**src/rtl/mem_pkg.sv**
```systemverilog
// Shared encodings for the memory responder: access sizes, FSM states and lane masks.
package mem_pkg;

  typedef enum logic [1:0] {
    SZ_WORD = 2'b00,
    SZ_HALF = 2'b01,
    SZ_BYTE = 2'b10,
    SZ_ILL  = 2'b11
  } size_e;

  typedef enum logic [2:0] {
    StClear,
    StIdle,
    StWait,
    StMerge,
    StResp
  } state_e;

  localparam logic [31:0] WORD_MASK = 32'hFFFF_FFFF;
  localparam logic [31:0] HALF_MASK = 32'h0000_FFFF;
  localparam logic [31:0] BYTE_MASK = 32'h0000_00FF;

endpackage

```
**src/rtl/mem_lane_merge.sv**
```systemverilog
// Little-endian lane handling: merges sub-word write data into an old word and
// extracts a zero-extended, right-justified read value from it.
module mem_lane_merge
  import mem_pkg::*;
(
  input  logic  [31:0] old_i,
  input  logic  [31:0] wdata_i,
  input  size_e        size_i,
  input  logic  [1:0]  lane_i,
  output logic  [31:0] merged_o,
  output logic  [31:0] rdata_o
);

  logic [31:0] mask;
  logic [4:0]  shamt;

  always_comb begin
    mask  = WORD_MASK;
    shamt = 5'd0;
    unique case (size_i)
      SZ_WORD: begin
        mask  = WORD_MASK;
        shamt = 5'd0;
      end
      SZ_HALF: begin
        mask  = HALF_MASK;
        shamt = {lane_i[1], 4'b0000};
      end
      SZ_BYTE: begin
        mask  = BYTE_MASK;
        shamt = {lane_i, 3'b000};
      end
      // Illegal size leaves the word untouched and reads as zero.
      default: mask = '0;
    endcase
    merged_o = (old_i & ~(mask << shamt)) | ((wdata_i & mask) << shamt);
    rdata_o  = (old_i >> shamt) & mask;
  end

endmodule

```
**src/rtl/mem_responder.sv**
```systemverilog
// Req/ack memory responder with configurable latency and read-merge-write sub-word stores.
// Define MEM_RESPONDER_CLEAR_EN to zero the whole array after every reset.
module mem_responder
  import mem_pkg::*;
#(
  parameter int unsigned DEPTH   = 64,
  parameter int unsigned LATENCY = 1
) (
  input  logic        clk_i,
  input  logic        reset_i,
  input  logic        req_i,
  input  logic        we_i,
  input  logic [1:0]  size_i,
  input  logic [31:0] addr_i,
  input  logic [31:0] wdata_i,
  output logic [31:0] rdata_o,
  output logic        ack_o,
  output logic        err_o,
  output logic        busy_o
);

  localparam int unsigned IdxW = (DEPTH > 1) ? $clog2(DEPTH) : 1;

`ifdef MEM_RESPONDER_CLEAR_EN
  localparam state_e ResetState = StClear;
`else
  localparam state_e ResetState = StIdle;
`endif

  state_e            state_q, state_d;
  logic [3:0]        cnt_q, cnt_d;
  logic              we_q, we_d;
  size_e             size_q, size_d;
  logic [1:0]        lane_q, lane_d;
  logic [IdxW-1:0]   idx_q, idx_d;
  logic [31:0]       wdata_q, wdata_d;
  logic [31:0]       word_q, word_d;
  logic [31:0]       rdata_q, rdata_d;
  logic              err_q, err_d;

  logic [31:0]       mem_q [DEPTH];
  logic [31:0]       mem_rd;
  logic              mem_we;
  logic [IdxW-1:0]   mem_waddr;
  logic [31:0]       mem_wdata;

  logic              acc_err;
  logic [31:0]       merge_old;
  logic [31:0]       merged;
  logic [31:0]       lane_rdata;

`ifdef MEM_RESPONDER_CLEAR_EN
  logic [IdxW-1:0]   clr_q, clr_d;
`endif

  assign mem_rd    = mem_q[idx_q];
  assign merge_old = (state_q == StMerge) ? word_q : mem_rd;

  mem_lane_merge u_lane_merge (
    .old_i    (merge_old),
    .wdata_i  (wdata_q),
    .size_i   (size_q),
    .lane_i   (lane_q),
    .merged_o (merged),
    .rdata_o  (lane_rdata)
  );

  assign acc_err = (size_i == SZ_ILL)
                 | ((size_i == SZ_HALF) && addr_i[0])
                 | ((size_i == SZ_WORD) && (addr_i[1:0] != 2'b00))
                 | ({2'b00, addr_i[31:2]} >= DEPTH);

  always_comb begin
    state_d   = state_q;
    cnt_d     = cnt_q;
    we_d      = we_q;
    size_d    = size_q;
    lane_d    = lane_q;
    idx_d     = idx_q;
    wdata_d   = wdata_q;
    word_d    = word_q;
    rdata_d   = rdata_q;
    err_d     = err_q;
    mem_we    = 1'b0;
    mem_waddr = idx_q;
    mem_wdata = merged;
`ifdef MEM_RESPONDER_CLEAR_EN
    clr_d     = clr_q;
`endif
    unique case (state_q)
      StClear: begin
`ifdef MEM_RESPONDER_CLEAR_EN
        mem_we    = 1'b1;
        mem_waddr = clr_q;
        mem_wdata = '0;
        if (clr_q == IdxW'(DEPTH - 1)) begin
          state_d = StIdle;
        end else begin
          clr_d = clr_q + 1'b1;
        end
`else
        state_d = StIdle;
`endif
      end
      StIdle: begin
        if (req_i) begin
          we_d    = we_i;
          size_d  = size_e'(size_i);
          lane_d  = addr_i[1:0];
          idx_d   = addr_i[IdxW+1:2];
          wdata_d = wdata_i;
          cnt_d   = 4'(LATENCY - 1);
          if (acc_err) begin
            err_d   = 1'b1;
            rdata_d = '0;
            state_d = StResp;
          end else begin
            err_d   = 1'b0;
            state_d = StWait;
          end
        end
      end
      StWait: begin
        if (cnt_q == 4'd0) begin
          if (!we_q) begin
            rdata_d = lane_rdata;
            state_d = StResp;
          end else if (size_q == SZ_WORD) begin
            mem_we    = 1'b1;
            mem_wdata = wdata_q;
            state_d   = StResp;
          end else begin
            word_d  = mem_rd;
            state_d = StMerge;
          end
        end else begin
          cnt_d = cnt_q - 4'd1;
        end
      end
      StMerge: begin
        mem_we  = 1'b1;
        state_d = StResp;
      end
      StResp: begin
        state_d = StIdle;
      end
      default: state_d = StIdle;
    endcase
  end

  always_ff @(posedge clk_i) begin
    if (reset_i) begin
      state_q <= ResetState;
      cnt_q   <= '0;
      we_q    <= 1'b0;
      size_q  <= SZ_WORD;
      lane_q  <= '0;
      idx_q   <= '0;
      wdata_q <= '0;
      word_q  <= '0;
      rdata_q <= '0;
      err_q   <= 1'b0;
    end else begin
      state_q <= state_d;
      cnt_q   <= cnt_d;
      we_q    <= we_d;
      size_q  <= size_d;
      lane_q  <= lane_d;
      idx_q   <= idx_d;
      wdata_q <= wdata_d;
      word_q  <= word_d;
      rdata_q <= rdata_d;
      err_q   <= err_d;
    end
  end

`ifdef MEM_RESPONDER_CLEAR_EN
  always_ff @(posedge clk_i) begin
    if (reset_i) begin
      clr_q <= '0;
    end else begin
      clr_q <= clr_d;
    end
  end
`endif

  // Reset drops any write that has not yet been committed.
  always_ff @(posedge clk_i) begin
    if (mem_we && !reset_i) begin
      mem_q[mem_waddr] <= mem_wdata;
    end
  end

  assign ack_o   = (state_q == StResp);
  assign err_o   = ack_o & err_q;
  assign rdata_o = rdata_q;
  assign busy_o  = (state_q != StIdle);

endmodule

```
**config.mk**
```make
export PLATFORM = asap7
export DESIGN_NAME = mem_responder
export DESIGN_NICKNAME = d
export VERILOG_FILES = /design/src/rtl/mem_pkg.sv /design/src/rtl/mem_lane_merge.sv /design/src/rtl/mem_responder.sv
export SDC_FILE = /design/constraint.sdc
export NUM_CORES = 2
export LEC_CHECK = 0
export BUFFER_PORTS_ARGS = -buffer_cell BUFx2_ASAP7_75t_R
export CAP_MARGIN = 25
export CORE_MARGIN = 1.2
export CORE_UTILIZATION = 65
export CORNER = TC
export CTS_CLUSTER_DIAMETER = 25
export CTS_CLUSTER_SIZE = 30
export DETAILED_ROUTE_END_ITERATION = 8
export PLACE_DENSITY = 0.81
export SKIP_LAST_GASP = 1
export SYNTH_ARGS = -nofsm -noshare
export SYNTH_HDL_FRONTEND = slang
export SYNTH_SLANG_ARGS = --single-unit
```
**constraint.sdc**
```tcl
# times in ps, capacitances in fF
create_clock -name clk_i -period 830 [get_ports clk_i]
set_input_delay 83 -clock clk_i [delete_from_list [all_inputs] [get_ports clk_i]]
set_output_delay 83 -clock clk_i [all_outputs]
set_load 0.5 [all_outputs]
```
==> flow_summary.html <==
<table>
<tr><th>Metric</th><th>Value</th></tr>
<tr><th colspan="2">CTS</th></tr>
<tr><td>Number of buffers inserted for hold repair after clock tree synthesis</td><td>37</td></tr>
<tr><td>TritonCTS clock tree</td><td>done</td></tr>
<tr><td>Root buffer cell</td><td>BUFx16f</td></tr>
<tr><td>Total number of clock tree sinks</td><td>2169</td></tr>
<tr><td>Number of H-tree branching levels</td><td>3</td></tr>
<tr><td>CTS buffer count</td><td>just over 80</td></tr>
<tr><td>Number of cells upsized or downsized after cts</td><td>0</td></tr>
<tr><td>Post-CTS Repair Setup Buffers</td><td>0</td></tr>
<tr><td>Clock slew at reported path FFs</td><td>around 33 ps</td></tr>
<tr><td>Worst-skew pair later-pin latency</td><td>between 100 and 150 ps</td></tr>
<tr><td>Max Buffers Root-to-Sink</td><td>3</td></tr>
<tr><th colspan="2">Synth</th></tr>
<tr><td>Synthesized area per cell</td><td>0.130 µm²</td></tr>
<tr><td>Flip-flop and latch count after synthesis</td><td>roughly 2.2k</td></tr>
<tr><td>Top post-synthesis cells by area</td><td>DFFHQNx1 42%, NAND2x1 11%, OA21x2 10%</td></tr>
<tr><td>Mapped Cells</td><td>around 11k</td></tr>
<tr><td>Synth warnings</td><td>1</td></tr>
<tr><td>Synthesized area</td><td>roughly 1500 µm²</td></tr>
<tr><td>Top FF cell, synth</td><td>DFFHQNx1</td></tr>
<tr><td>Most area-hungry cell type in the Yosys netlist</td><td>DFFHQNx1</td></tr>
<tr><td>Post-synthesis async set-or-reset flop share</td><td>0</td></tr>
<tr><td>Post-Syn Nets</td><td>11.5k</td></tr>
<tr><td>Sequential cell area fraction in the yosys report</td><td>0.424</td></tr>
<tr><td>Post-synth top area share</td><td>0.424</td></tr>
<tr><td>Unique cell type count in the Yosys netlist</td><td>45</td></tr>
<tr><th colspan="2">Hold path</th></tr>
<tr><td>Worst min-delay path startpoint</td><td>addr_i[2]</td></tr>
<tr><td>Hold-critical path depth</td><td>2</td></tr>
<tr><td>Class of the tightest hold or removal check</td><td>in2reg</td></tr>
<tr><th colspan="2">Critical path</th></tr>
<tr><td>Highest fanout seen on the critical path</td><td>between 100 and 150</td></tr>
<tr><td>Cells traversed along the worst timing path</td><td>BUFx10 &gt; OR2x2 &gt; OA211x2 &gt; AOI211x1 &gt; OA33x2 &gt; AO32x1 &gt; AND3x1 &gt; AOI21x1 &gt; OAI22x1 &gt; BUFx6f &gt; OA21x2</td></tr>
<tr><td>Worst Reg2Reg Path Length in Cells</td><td>11</td></tr>
<tr><td>Max stage delay on crit path</td><td>approximately 110 ps</td></tr>
<tr><td>Data required time of the critical path</td><td>between 900 and 1000 ps</td></tr>
<tr><td>Arrival time of the worst setup path</td><td>~850 ps</td></tr>
<tr><td>Worst r2r dst</td><td>mem_q[58][8]$_DFFE_PP_</td></tr>
<tr><td>Worst Setup End Kind</td><td>flip-flop</td></tr>
<tr><td>Worst setup path end</td><td>mem_q[58][8]$_DFFE_PP_</td></tr>
<tr><td>Kind of critical path</td><td>reg2reg</td></tr>
<tr><td>Critical Path Start Type</td><td>flip-flop</td></tr>
<tr><td>Slack of the worst reg-to-reg path</td><td>between 50 and 60 ps</td></tr>
<tr><td>Standard cell with the maximum stage delay on the critical path</td><td>DFFHQNx3</td></tr>
<tr><th colspan="2">Timing</th></tr>
<tr><td>Finish-stage setup viols</td><td>0</td></tr>
<tr><td>Worst slew margin relative to its limit</td><td>-0.189</td></tr>
<tr><td>Post-route setup TNS</td><td>0 ps</td></tr>
<tr><td>Transition at the pin with the smallest max-transition slack</td><td>between 300 and 400 ps</td></tr>
<tr><td>Slew Viols, Final</td><td>~80</td></tr>
<tr><td>Worst-case hold slack</td><td>17.8 ps</td></tr>
<tr><td>F_max</td><td>about 1.3 GHz</td></tr>
<tr><td>Number of hold violations in the final report</td><td>0</td></tr>
<tr><td>RSZ-0062 raised after global routing</td><td>no</td></tr>
<tr><td>Clock period minus worst slack</td><td>between 700 and 800 ps</td></tr>
<tr><td>Final Skew</td><td>~19 ps</td></tr>
<tr><td>Share of the clock period used by the worst path</td><td>0.930</td></tr>
<tr><th colspan="2">Detailed routing</th></tr>
<tr><td>Drt via density</td><td>approximately 9.3</td></tr>
<tr><td>Vias</td><td>105k</td></tr>
<tr><td>First-pass DRT Iterations</td><td>5</td></tr>
<tr><td>Post-route ant nets</td><td>0</td></tr>
<tr><td>DR DRC count</td><td>0</td></tr>
<tr><td>Routed Wire Length</td><td>between 30 and 40 mm</td></tr>
<tr><td>Average wire per cell in the routed design</td><td>3.47 µm</td></tr>
<tr><td>Number of design-rule violations left by the first detailed-router iteration</td><td>around 2.7k</td></tr>
<tr><th colspan="2">Floorplan</th></tr>
<tr><td>Core area</td><td>between 2000 and 2500 µm²</td></tr>
<tr><td>Count of standard-cell rows</td><td>about 180</td></tr>
<tr><td>DIE WIDTH</td><td>about 50 µm</td></tr>
<tr><td>Initial core utilization</td><td>0.656</td></tr>
<tr><td>Die footprint</td><td>around 2500 µm²</td></tr>
<tr><td>Die H</td><td>~50 µm</td></tr>
<tr><td>Count of boundary I/O pins</td><td>105</td></tr>
<tr><th colspan="2">Final layout</th></tr>
<tr><td>Number of filler cells placed in the layout</td><td>between 10k and 15k</td></tr>
<tr><td>Count of antenna diodes in the layout</td><td>0</td></tr>
<tr><td>Share of final-layout standard cells stronger than drive strength 1</td><td>0.354</td></tr>
<tr><td>Area growth from synthesis to layout</td><td>0.319%</td></tr>
<tr><td>Nets@finish</td><td>roughly 11k</td></tr>
<tr><th colspan="2">Global route</th></tr>
<tr><td>Vias in the first global route</td><td>between 80k and 90k</td></tr>
<tr><td>Global-route congestion overflow total</td><td>0</td></tr>
<tr><td>Global-route layer with the greatest usage</td><td>M2</td></tr>
<tr><td>Grt M3 use</td><td>0.364</td></tr>
<tr><td>All-Layer GR Usage</td><td>0.178</td></tr>
<tr><td>Largest net degree at the start of global routing</td><td>138</td></tr>
<tr><td>M4 routing resource usage after global routing</td><td>0.0647</td></tr>
<tr><td>Wire length of the first global-routing pass</td><td>55.8 mm</td></tr>
<tr><td>M2 global-route usage</td><td>0.409</td></tr>
<tr><th colspan="2">Placed design</th></tr>
<tr><td>HPWL reported at the end of detailed placement</td><td>between 20 and 25 mm</td></tr>
<tr><td>IO Port Bufs</td><td>about 100</td></tr>
<tr><td>Final weighted congestion in routability-driven placement</td><td>between 0.6 and 0.7</td></tr>
<tr><th colspan="2">Power</th></tr>
<tr><td>Power Density</td><td>around 5700 nW/µm²</td></tr>
<tr><td>Worst IR Drop VDD</td><td>~4.2 mV</td></tr>
<tr><td>Leak</td><td>around 1600 nW</td></tr>
<tr><th colspan="2">Job</th></tr>
<tr><td>Max-capacitance violation count</td><td>0</td></tr>
<tr><th colspan="2">Outcome</th></tr>
<tr><td>Violated checks</td><td>slew limit</td></tr>
<tr><td>Run status</td><td>finished, violations left</td></tr>
</table>
==> placed cells by master (no fill, tap or decap), types with 57 or more instances in the layout <==
| cell type | count |
|---|---|
| AO21x1 | 1128 |
| BUFx6f | 70 |
| INVx1 | 669 |
| NOR2x1 | 498 |
| NAND2x1 | 1833 |
| OAI21x1 | 109 |
| DFFHQNx1 | 2164 |
| OA21x2 | 1511 |
| AOI211x1 | 103 |
| AO221x1 | 84 |
| BUFx2 | 156 |
| AND2x2 | 712 |
| OR3x1 | 57 |
| BUFx3 | 184 |
| OA211x2 | 641 |
| OR4x1 | 69 |
| BUFx24 | 76 |
| AOI21x1 | 175 |
| OR2x2 | 335 |
==> worst min-delay path by stage <==
| stage | to | slack (ps) |
|---|---|---|
| after detailed placement | rdata_o[15]$_SDFFE_PP0P_ | 53 |
| final | flip-flop | 18 |
| after CTS | idx_q[5]$_SDFFE_PP0P_ | 1 |
| after floorplan | rdata_o[8]$_SDFFE_PP0P_ | 50 |
| after global placement | rdata_o[15]$_SDFFE_PP0P_ | 53 |
| after global routing | flip-flop | 8 |
==> routing by layer <==
metal	vias to the layer above	share of wire	wire length (µm)
M5	32	0.025	989
M1	37100	-	-
M6	4	0.00061	24
M4	775	0.17	6840
M2	57800	0.32	12600
M3	9499	0.48	18900
M7	-	0.00018	7
==> per-stage QoR <==
step                      cells  setup slack (ps)  instance area, µm²  total power, mW   util
final                     11300              58.2                1500             8.56  0.658
after global routing      11300               104                1500             8.69  0.658
after CTS                 11300               161                1500             8.48  0.658
after detailed placement  11200               167                1460             6.59  0.640
after global placement    11200               163                1460             6.57  0.640
after floorplan           11500               380                1490             6.19      -
==> logic make-up after synthesis <==
logic type                count (synthesis)  synth area share
xor gates and xnor gates                  2          0.000215
buffers and inverters                  1756            0.0776
DFF                                    2169             0.424
and+or+nand+nor                        3564             0.210
AOI/OAI and AO/OA                      3982             0.288
==> cell type report <==
cell class,instances,area (µm²),share of cell area
multi-input combinational,7548,743,0.497
clock buffer,100,37.2,0.0249
clock inverter,3,0.729,0.000487
sequential,2169,633,0.423
timing repair buffer,410,39.6,0.0265
inverter,674,29.8,0.0199
tap,441,12.9,0.00859
==> worst max-delay path, delay by kind of cell, from the launching register on <==
kind	cells	cell delay [ps]
buffers and inverters	2	105
AO/OA/AOI/OAI	7	246
AND/OR/NAND/NOR	2	106
flip-flops	1	114
==> power by group <==
group	switching, mW	internal (mW)
clock	0.999	1.02
combinational	1.70	1.16
sequential	0.184	3.50
==> synth_stat cells, types with 3 or more instances <==
cell type,instances
AND4x1,14
AND3x1,34
OA22x2,10
BUFx4f,25
OA211x2,641
OA221x2,49
BUFx6f,40
OR5x1,6
AO33x2,8
OA31x2,3
OR4x1,69
AOI211x1,103
AO31x2,3
OAI21x1,109
BUFx2,873
AO221x1,85
OAI22x1,52
AO211x2,3
OA33x2,36
BUFx3,137
AO222x2,7
DFFHQNx1,2169
OA222x2,7
INVx1,671
AND2x2,712
NOR2x1,498
OA21x2,1511
BUFx12f,7
AO32x1,21
OR3x1,57
AOI21x1,175
OR2x2,335
NAND2x1,1833
AO22x1,4
AOI221x1,7
AO21x1,1135
AOI22x1,13
==> state kept, by name, indices dropped and copies added (netlist names), named ones only <==
name / cells
cnt_q: 4
err_q: 1
idx_q: 6
lane_q: 2
mem_q: 2048
rdata_o: 32
size_q: 2
state_q: 3
wdata_q: 32
we_q: 1
word_q: 32
Note: power is estimated with default switching activity, not from simulation.
